`src/rtl/cp0_exc_unit.sv`:
```
// -----------------------------------------------------------------------------
// cp0_exc_unit
//
// Coprocessor-0 register file plus the precise exception / interrupt / ERET
// commit point of the pipeline. It sits beside the MEM stage. It takes the
// exception, delay-slot, ERET and MTC0/MFC0 fields that the EX/MEM pipeline
// register hands over. From those it produces the pipeline-wide flush and the
// redirect PC.
//
// Registers implemented (address = {rd, sel}):
//   8'h40 BadVAddr  8'h48 Count  8'h58 Compare
//   8'h60 Status    8'h68 Cause  8'h70 EPC
// Any other address reads 0 and ignores writes.
//
// Ports
//   clk             clock
//   rst             asynchronous, active-low reset
//   ext_int[5:0]    level interrupt lines, already synchronous to clk
//   MEM_Valid       MEM holds a real instruction (bubbles never commit)
//   MEM_Exception   exception flagged for the MEM instruction
//   MEM_ExcCode     its exception code
//   MEM_isBD        MEM instruction is in a branch delay slot
//   MEM_PC          MEM instruction PC
//   badvaddr        faulting address (captured on AdEL/AdES)
//   MEM_eret_flush  MEM instruction is ERET
//   MEM_CP0WrEn     MTC0 in MEM
//   MEM_CP0Rd       MFC0 in MEM
//   MEM_CP0Addr     {rd[4:0], sel[2:0]}
//   MEM_GPR_RT      MTC0 write data
//   CP0Out          MFC0 read data (combinational, pre-edge value)
//   Exc_Flush       flush IF/ID/EX/MEM and PC this cycle
//   Exc_PC          redirect target while Exc_Flush=1
//   EPC_Out         current EPC
//   Int_Pending     an enabled interrupt is pending
// -----------------------------------------------------------------------------
module cp0_exc_unit #(
    parameter logic [31:0] EXC_VECTOR = 32'hbfc0_0380,
    parameter logic [31:0] STATUS_RST = 32'h0040_0000
) (
    input  logic        clk,
    input  logic        rst,
    input  logic [5:0]  ext_int,
    input  logic        MEM_Valid,
    input  logic        MEM_Exception,
    input  logic [4:0]  MEM_ExcCode,
    input  logic        MEM_isBD,
    input  logic [31:0] MEM_PC,
    input  logic [31:0] badvaddr,
    input  logic        MEM_eret_flush,
    input  logic        MEM_CP0WrEn,
    input  logic        MEM_CP0Rd,
    input  logic [7:0]  MEM_CP0Addr,
    input  logic [31:0] MEM_GPR_RT,
    output logic [31:0] CP0Out,
    output logic        Exc_Flush,
    output logic [31:0] Exc_PC,
    output logic [31:0] EPC_Out,
    output logic        Int_Pending
);

    localparam logic [7:0] ADDR_BADVADDR = 8'h40;
    localparam logic [7:0] ADDR_COUNT    = 8'h48;
    localparam logic [7:0] ADDR_COMPARE  = 8'h58;
    localparam logic [7:0] ADDR_STATUS   = 8'h60;
    localparam logic [7:0] ADDR_CAUSE    = 8'h68;
    localparam logic [7:0] ADDR_EPC      = 8'h70;

    localparam logic [4:0] CODE_INT  = 5'd0;
    localparam logic [4:0] CODE_ADEL = 5'd4;
    localparam logic [4:0] CODE_ADES = 5'd5;

    // ------------------------------------------------------------------
    // Architectural state. Status and Cause are kept as their writable or
    // updatable fields only. Constant bits are stitched in on read.
    // ------------------------------------------------------------------
    logic [31:0] badvaddr_reg, badvaddr_next;
    logic [31:0] count_reg,    count_next;
    logic [31:0] compare_reg,  compare_next;
    logic [31:0] epc_reg,      epc_next;
    logic [7:0]  status_im_reg,  status_im_next;
    logic        status_exl_reg, status_exl_next;
    logic        status_ie_reg,  status_ie_next;
    logic        cause_bd_reg,   cause_bd_next;
    logic        cause_ti_reg,   cause_ti_next;
    logic [1:0]  cause_ipsw_reg, cause_ipsw_next;
    logic [4:0]  cause_code_reg, cause_code_next;
    logic        tick_reg,       tick_next;

    // ------------------------------------------------------------------
    // Interrupt pending bits. IP[15:10] follow the hardware lines live.
    // The timer interrupt shares IP7 with ext_int[5].
    // ------------------------------------------------------------------
    logic [5:0] ip_hw;
    logic [7:0] ip_all;

    genvar gi;
    generate
        for (gi = 0; gi < 5; gi++) begin : g_ip_hw
            assign ip_hw[gi] = ext_int[gi];
        end
    endgenerate
    assign ip_hw[5] = ext_int[5] | cause_ti_reg;
    assign ip_all   = {ip_hw, cause_ipsw_reg};

    logic int_pending;
    assign int_pending = status_ie_reg & ~status_exl_reg & (|(ip_all & status_im_reg));
    assign Int_Pending = int_pending;

    // Read views of Status and Cause. BEV (bit 22) is hard-wired to 1.
    logic [31:0] status_val;
    logic [31:0] cause_val;
    assign status_val = {9'd0, 1'b1, 6'd0, status_im_reg, 6'd0, status_exl_reg, status_ie_reg};
    assign cause_val  = {cause_bd_reg, cause_ti_reg, 14'd0, ip_all, 1'b0, cause_code_reg, 2'b00};

    // ------------------------------------------------------------------
    // Commit arbitration. The priority order is interrupt, then exception,
    // then ERET, then MTC0. Each winner masks everything below it, so only
    // one take_* can be high. Nothing commits while reset is asserted.
    // This keeps the flush low during reset even if MEM still shows an
    // instruction.
    // ------------------------------------------------------------------
    logic commit_ok;
    logic take_int, take_exc, take_trap, take_eret, take_mtc0;
    logic [4:0] trap_code;

    assign commit_ok = rst & MEM_Valid;
    assign take_int  = commit_ok & int_pending;
    assign take_exc  = commit_ok & ~int_pending & MEM_Exception;
    assign take_trap = take_int | take_exc;
    assign take_eret = commit_ok & ~int_pending & ~MEM_Exception & MEM_eret_flush;
    assign take_mtc0 = commit_ok & ~int_pending & ~MEM_Exception & ~MEM_eret_flush & MEM_CP0WrEn;
    assign trap_code = take_int ? CODE_INT : MEM_ExcCode;

    logic wr_count, wr_compare, wr_status, wr_cause, wr_epc;
    assign wr_count   = take_mtc0 & (MEM_CP0Addr == ADDR_COUNT);
    assign wr_compare = take_mtc0 & (MEM_CP0Addr == ADDR_COMPARE);
    assign wr_status  = take_mtc0 & (MEM_CP0Addr == ADDR_STATUS);
    assign wr_cause   = take_mtc0 & (MEM_CP0Addr == ADDR_CAUSE);
    assign wr_epc     = take_mtc0 & (MEM_CP0Addr == ADDR_EPC);

    assign Exc_Flush = take_trap | take_eret;
    assign Exc_PC    = take_eret ? epc_reg : EXC_VECTOR;
    assign EPC_Out   = epc_reg;

    // ------------------------------------------------------------------
    // MFC0 read mux. It returns the current (pre-edge) register contents.
    // ------------------------------------------------------------------
    logic [31:0] rd_data;

    always_comb begin
        rd_data = 32'd0;
        unique case (MEM_CP0Addr)
            ADDR_BADVADDR: rd_data = badvaddr_reg;
            ADDR_COUNT:    rd_data = count_reg;
            ADDR_COMPARE:  rd_data = compare_reg;
            ADDR_STATUS:   rd_data = status_val;
            ADDR_CAUSE:    rd_data = cause_val;
            ADDR_EPC:      rd_data = epc_reg;
            default:       rd_data = 32'd0;
        endcase
    end

    assign CP0Out = (rst & MEM_CP0Rd) ? rd_data : 32'd0;

    // ------------------------------------------------------------------
    // Next-state logic
    // ------------------------------------------------------------------
    always_comb begin
        badvaddr_next   = badvaddr_reg;
        count_next      = count_reg;
        compare_next    = compare_reg;
        epc_next        = epc_reg;
        status_im_next  = status_im_reg;
        status_exl_next = status_exl_reg;
        status_ie_next  = status_ie_reg;
        cause_bd_next   = cause_bd_reg;
        cause_ti_next   = cause_ti_reg;
        cause_ipsw_next = cause_ipsw_reg;
        cause_code_next = cause_code_reg;
        tick_next       = ~tick_reg;

        // Count advances on every other edge. A software write takes
        // precedence and restarts the divide-by-two phase.
        if (wr_count) begin
            count_next = MEM_GPR_RT;
            tick_next  = 1'b0;
        end else begin
            count_next = count_reg + {31'd0, tick_reg};
        end

        // The timer interrupt is sticky. Writing Compare clears it, and
        // that clear beats a match on the same edge.
        if (wr_compare) begin
            compare_next  = MEM_GPR_RT;
            cause_ti_next = 1'b0;
        end else if (count_reg == compare_reg) begin
            cause_ti_next = 1'b1;
        end

        if (take_trap) begin
            cause_code_next = trap_code;
            status_exl_next = 1'b1;
            // A nested trap (EXL already set) keeps the original return
            // point so the outer handler can still ERET correctly.
            if (!status_exl_reg) begin
                epc_next      = MEM_isBD ? (MEM_PC - 32'd4) : MEM_PC;
                cause_bd_next = MEM_isBD;
            end
            if ((trap_code == CODE_ADEL) || (trap_code == CODE_ADES)) begin
                badvaddr_next = badvaddr;
            end
        end else if (take_eret) begin
            status_exl_next = 1'b0;
        end

        // BadVAddr has no software-writable bits, so it gets no write port.
        if (wr_status) begin
            status_im_next  = MEM_GPR_RT[15:8];
            status_exl_next = MEM_GPR_RT[1];
            status_ie_next  = MEM_GPR_RT[0];
        end
        if (wr_cause) begin
            cause_ipsw_next = MEM_GPR_RT[9:8];
        end
        if (wr_epc) begin
            epc_next = MEM_GPR_RT;
        end
    end

    // ------------------------------------------------------------------
    // State registers
    // ------------------------------------------------------------------
    always_ff @(posedge clk or negedge rst) begin
        if (!rst) begin
            badvaddr_reg   <= 32'd0;
            count_reg      <= 32'd0;
            compare_reg    <= 32'd0;
            epc_reg        <= 32'd0;
            status_im_reg  <= STATUS_RST[15:8];
            status_exl_reg <= STATUS_RST[1];
            status_ie_reg  <= STATUS_RST[0];
            cause_bd_reg   <= 1'b0;
            cause_ti_reg   <= 1'b0;
            cause_ipsw_reg <= 2'b00;
            cause_code_reg <= 5'd0;
            tick_reg       <= 1'b0;
        end else begin
            badvaddr_reg   <= badvaddr_next;
            count_reg      <= count_next;
            compare_reg    <= compare_next;
            epc_reg        <= epc_next;
            status_im_reg  <= status_im_next;
            status_exl_reg <= status_exl_next;
            status_ie_reg  <= status_ie_next;
            cause_bd_reg   <= cause_bd_next;
            cause_ti_reg   <= cause_ti_next;
            cause_ipsw_reg <= cause_ipsw_next;
            cause_code_reg <= cause_code_next;
            tick_reg       <= tick_next;
        end
    end

endmodule

```
`config.mk`:
```
export PLATFORM = asap7
export DESIGN_NAME = cp0_exc_unit
export DESIGN_NICKNAME = d
export VERILOG_FILES = /design/src/rtl/cp0_exc_unit.sv
export SDC_FILE = /design/constraint.sdc
export NUM_CORES = 1
export LEC_CHECK = 0
export CAP_MARGIN = 30
export CORE_MARGIN = 1.2
export CORE_UTILIZATION = 38
export CORNER = BC
export CTS_CLUSTER_SIZE = 30
export DETAILED_ROUTE_END_ITERATION = 16
export DONT_BUFFER_PORTS = 1
export PLACE_DENSITY = 0.56
export SLEW_MARGIN = 20
export SYNTH_ARGS = -nofsm -noshare
export SYNTH_HDL_FRONTEND = slang
export SYNTH_SLANG_ARGS = --single-unit
```
`constraint.sdc`:
```
# times in ps, capacitances in fF
create_clock -name clk -period 273 [get_ports clk]
set_input_delay 13.65 -clock clk [delete_from_list [all_inputs] [get_ports clk]]
set_output_delay 13.65 -clock clk [all_outputs]
set_load 5 [all_outputs]
```
## Word level (Yosys, flattened, before mapping)

Index checks and enable logic that the tools add are counted.

| word-level totals | value |
|---|---|
| flip-flop bits (word level) | 148 |
| input port bits | 123 |
| output and inout port bits | 98 |
| word-level logic and storage cells | 72 |

| operators by class | value |
|---|---|
| add/subtract/negate cells | 2 |
| eq/ne operators | 10 |
| mux-type cells | 15 |
| bitwise gates (word level) | 25 |
| reduce and logical (&&, ||, !) cells | 8 |

Operators by type and width:

| kind | number |
|---|---|
| 32-bit 2-to-1 mux | 7 |
| 32-bit one-hot mux with 6 select lines | 1 |
| 8-bit by 7-bit equality test with 1-bit output, second input constant | 6 |
| 32-bit by 1-bit adder with 32-bit output | 1 |
| 32-bit equality test | 1 |
| 32-bit by 3-bit subtractor with 32-bit output, second input constant | 1 |
| 1-bit AND | 16 |
| 5-bit by 3-bit equality test with 1-bit output, second input constant | 2 |
| 8-bit AND | 1 |
| 8-bit OR reduction | 1 |
| 1-bit 2-to-1 mux | 6 |
| 2-bit AND reduction | 3 |
| 5-bit 2-to-1 mux | 1 |
| 1-bit NOT | 5 |
| 2-bit nonzero test | 2 |
| 1-bit bitwise OR | 3 |
| 3-bit nonzero test | 1 |
| 2-bit by 1-bit inequality test with 1-bit output, second input constant | 1 |
| 1-bit logical OR | 1 |

## Depth between registers and ports, before layout

| depth | value |
|---|---|
| depth in word-level cells | 12 |
| mapped depth | 9 |
| mapped depth without buffers | 6 |

## Worst setup path after synthesis

No wires, ideal clock.

| timing path | value |
|---|---|
| kind | reg-to-reg |
| start point | register count_reg[0] |
| end point | register count_reg[31] |
| library setup time | 14.6 ps |
| data arrival time | 251.0 ps |
| data required time | 258.4 ps |
| setup slack | 7.4 ps |
| stages on the path, launching flop included | 10 |
| path buffers | 3 |
| period minus slack after synthesis | 265.6 ps |
| cell sequence | DFFASRHQNx1 -> BUFx6f -> OR5x1 -> BUFx3 -> OR3x1 -> BUFx6f -> OR4x1 -> OR4x1 -> XOR2x2 -> AO21x2 |

| on the way | value |
|---|---|
| cells in the longest elaborated chain, start to end | 2 |

Ends and longest elaborated chain:

| item | RTL line | source |
|---|---|---|
| start, declared | 77 | `logic [31:0] count_reg, count_next;` |
| start signal, assigned | 249 | `count_reg <= count_next;` |
| 32-bit by 1-bit adder with 32-bit output | 188 | `count_next = count_reg + {31'd0, tick_reg};` |
| 32-bit 2-to-1 mux | 184 | `if (wr_count) begin` |
| net count_next[31] | 77 |  |

The timed path passes the listed nets, and every way through them passes these cells.
A chain may end at the register's enable or synchronous reset.

## Worst setup path in the final report

| timing path | value |
|---|---|
| start point | register status_im_reg[4] |
| end point | register compare_reg[29] |

| on the way | value |
|---|---|
| cells in the longest elaborated chain, start to end | 9 |

Ends and longest elaborated chain:

| item | RTL line | source |
|---|---|---|
| start, declared | 80 | `logic [7:0] status_im_reg, status_im_next;` |
| start signal, assigned | 239 | `status_im_reg <= STATUS_RST[15:8];` |
| start signal, assigned | 252 | `status_im_reg <= status_im_next;` |
| 8-bit AND | 106 | `assign int_pending = status_ie_reg & ~status_exl_reg & (\|(ip_all & status_im_reg));` |
| 8-bit OR reduction | 106 |  |
| 1-bit AND | 106 |  |
| 1-bit NOT | 131 | `assign take_mtc0 = commit_ok & ~int_pending & ~MEM_Exception & ~MEM_eret_flush & MEM_CP0WrEn;` |
| 1-bit AND (4 in series) | 131 |  |
| 1-bit AND | 136 | `assign wr_compare = take_mtc0 & (MEM_CP0Addr == ADDR_COMPARE);` |
| end signal, assigned | 250 | `compare_reg <= compare_next;` |
| end, declared | 78 | `logic [31:0] compare_reg, compare_next;` |

Every way passes these cells.

==> flow_summary_export.csv <==
group,metric,value,unit
logic_synthesis,gate_count_of_the_mapped_netlist,1061,
final_layout,syn_to_final_growth,36.20,%
logic_synthesis,yosysWarningCount,1,
routing,final_antenna_net_count,0,
routing,routed_wl,4950,um
sta,whs,1.666,ps
critical_path,worstPathBufferInverterCount,4,
logic_synthesis,post_synth_main_area_contributors,"DFFASRHQNx1, AO21x1, AND3x1, XOR2x2, INVx1",
sta,setup_total_negative_slack,-7.460,ps
critical_path,critical_path.top_delay_family,"compound AO/OA/AOI/OAI gates",
die,die_area,472.1,um2
final_layout,final.fill_count,2023,
outcome,run_status,"finished with violations",
critical_path,most_repeated_library_cell_on_the_critical_path,"BUFx2",
routing,remaining_design_rule_violation_count,0,
die,placementRows,71,
clocking,htreeDepth,4,
critical_path,crit_path_cell_trace,"OA222x2 -> BUFx3 -> AND5x1 -> AO21x2 -> BUFx4f -> AND3x1 -> BUFx2 -> AO21x1 -> BUFx2",
logic_synthesis,seq_area_frac_synth,39.52,%
placed_design,detailed_place_hpwl,3476,um
logic_synthesis,mapped_cell_area,142.0,um2
sta,timing.clock.skew,5.354,ps
logic_synthesis,synthFlopType,"DFFASRHQNx1",
placed_design,place_worst_setup_slack,35.28,ps
grt,grt_first_pass_wirelength,6846,um
critical_path,setup.worst_path.class,"reg -> reg",
grt,gr-usage-all-layers,11.76,%
clocking,cts.root.buffer_cell,"BUFx4",
logic_synthesis,synth.most_common_cell,"DFFASRHQNx1",
grt,globalRoute.totalOverflow,0,
final_layout,regArea,56.10,um2
clocking,clock_sink_count,148,
outcome,failed_checks,"negative setup slack",
routing,router_iterations_before_antenna_repair,4,
die,start_util,38.42,%
logic_synthesis,synth.top_cell.area_share,39.52,%
sta,slew_headroom,58.97,%
die,die_width,21.73,um
final_layout,diodes,0,
pwr,powerDensity,12270,mW/mm2
grt,m4_usage,4.523,%
critical_path,end_kind,"flop",
logic_synthesis,synth.cells.most_frequent,"DFFASRHQNx1, INVx1, AO21x1",
routing,detail_route.vias_per_cell,7.367,
sta,period_share,101.0,%
clocking,worst_setup_hold_path_clk_slew,15,ps
sta,setup_ws,-2.693,ps
die,die_height,21.73,um
sta,finalWorstPathRequiredPeriod,275.7,ps
logic_synthesis,post_synthesis_sequential_element_count,148,
clocking,clk-insertion-delay-late,66,ps
grt,globalRoute.busiestLayer,"M2",
logic_synthesis,ys_types,32,
logic_synthesis,yosysTopAreaCell,"DFFASRHQNx1",
final_layout,multi_input_combinational_cell_area,74.05,um2
clocking,cts-buffers-inserted,17,
critical_path,cp_slowest_cell,"DFFASRHQNx1",
run,drv_cap,0,
final_layout,fraction_of_final_layout_cells_with_drive_strength_greater_than_1,44.51,%
logic_synthesis,async_reset_ff_share,100.0,%
placed_design,gp_routability_congestion,0.5651,
critical_path,timing.critical_path.fanout_max,25,
pwr,peakVddDrop,5457,uV
logic_synthesis,syn-mean-instance-area,0.1338,um2
pwr,power.total,0.002373,W
critical_path,critPathArrivalTime,326,ps
routing,dr.first_iter.drc_count,335,
critical_path,setup.worst_path.start_class,"flop",
sta,maxClockFrequency,3627,MHz
clocking,cts_tree,"built",
routing,via_count,13394,
sta,worst-slew-pin-transition,131.3,ps
die,floorplan.core_area,369.6,um2
sta,hold_viol_final,0,
grt,pin_count_of_the_biggest_net_entering_global_routing,87,
min_path,hold_path_class,"in -> reg",
die,top_ports,221,
grt,m2_usage_in_global_routing,29.62,%
clocking,cts.path.max_buffers,2,
critical_path,worstPathRequired,323,ps
sta,setup_violations,6,
pwr,leakage_dissipation,113.4,nW
sta,drv_slew,0,
grt,via_count_of_the_first_global_routing_pass,10894,
final_layout,num-nets-final,1786,
final_layout,layout.core_utilization,52.33,%
grt,grtUsagem3,21.14,%
sta,grt_setup_unrepaired,"true",
routing,drt-wirelength-per-cell,2.723,um
placed_design,port-buffer-count,0,
critical_path,slowest_delay,48,ps
[kinds of logic (layout without fill, tap and decap cells)]
family | Yosys count | count (layout) | synth area share, %
xor gates and xnor gates | 66 | 66 | 7.455
DFF | 148 | 148 | 39.52
and+or+nand+nor | 306 | 306 | 19.61
AOI/OAI and AO/OA | 315 | 315 | 24.59
buffers and inverters | 225 | 693 | 8.790
other | 1 | 148 | 0.03081
[path summary, 6_finish.rpt]
check,to,startpoint,slack (ps),depth (start not counted)
max in group asynchronous,badvaddr_reg[29],rst,143,9
min reg2reg,EPC_Out[30],EPC_Out[30],39,1
max reg2reg,compare_reg[29],status_im_reg[4],-3,9
min in group asynchronous,status_ie_reg,rst,10,6
min,EPC_Out[12],MEM_PC[7],2,5
max,compare_reg[29],status_im_reg[4],-3,9
[layer usage]
layer	wire, um	share of wire, %	vias up
M1	-	-	4794
M2	1957	40	7344
M3	2211	45	1105
M4	631	13	149
M5	148	3.0	2
M6	1	0.020	0
M7	0	0	-
[cells in the final DEF (no fill, tap or decap), types with 31 or more instances in the layout]
cell type | netlist | routed
NOR2x1 | 36 | 36
BUFx3 | 1 | 65
XOR2x2 | 47 | 47
OR3x1 | 31 | 31
AND3x1 | 108 | 107
AO21x1 | 138 | 135
BUFx2 | 82 | 435
TIEHIx1 | 1 | 148
OA21x2 | 39 | 39
AND2x2 | 46 | 43
DFFASRHQNx1 | 148 | 148
INVx1 | 140 | 137
[per-stage QoR]
stage               area (um2)  cells
finish                   193.4   1818
global route             193.4   1818
CTS                      177.8   1641
detailed placement       152.5   1334
global placement         152.5   1334
floorplan                148.4   1208
[worst reg2reg max path, stage delays in order (launching register included)]
cell	delay (ps)
DFFASRHQNx1	48
OA222x2	31
BUFx3	15
AND5x1	29
AO21x2	31
BUFx4f	38
AND3x1	31
BUFx2	14
AO21x1	11
BUFx2	13
[where the power goes]
group	switching, W	internal (W)
sequential	0.0000696	0.000714
clock	0.000373	0.000403
combinational	0.000447	0.000367
total	0.000889	0.00148
[final cells by class]
type                            instances  share of cell area (%)
Tie cell                              148                   3.348
Sequential cell                       148                   29.01
Tap cell                              142                   2.141
Clock buffer                           18                   1.862
Timing Repair Buffer                  521                   21.41
Multi-Input combinational cell        687                   38.29
Clock inverter                         14                  0.7464
Inverter                              140                   3.189
[what timing repair did]
action | 4_1_cts | 5_1_grt
endpoints found under the setup margin | 7 | 21
pin swaps | 0 | 3
hold buffers | 275 | 161
setup buffers | 0 | 12
gates cloned | 0 | 1
endpoints found under the hold margin | 295 | 83
Power figures use the tool's default switching activity.
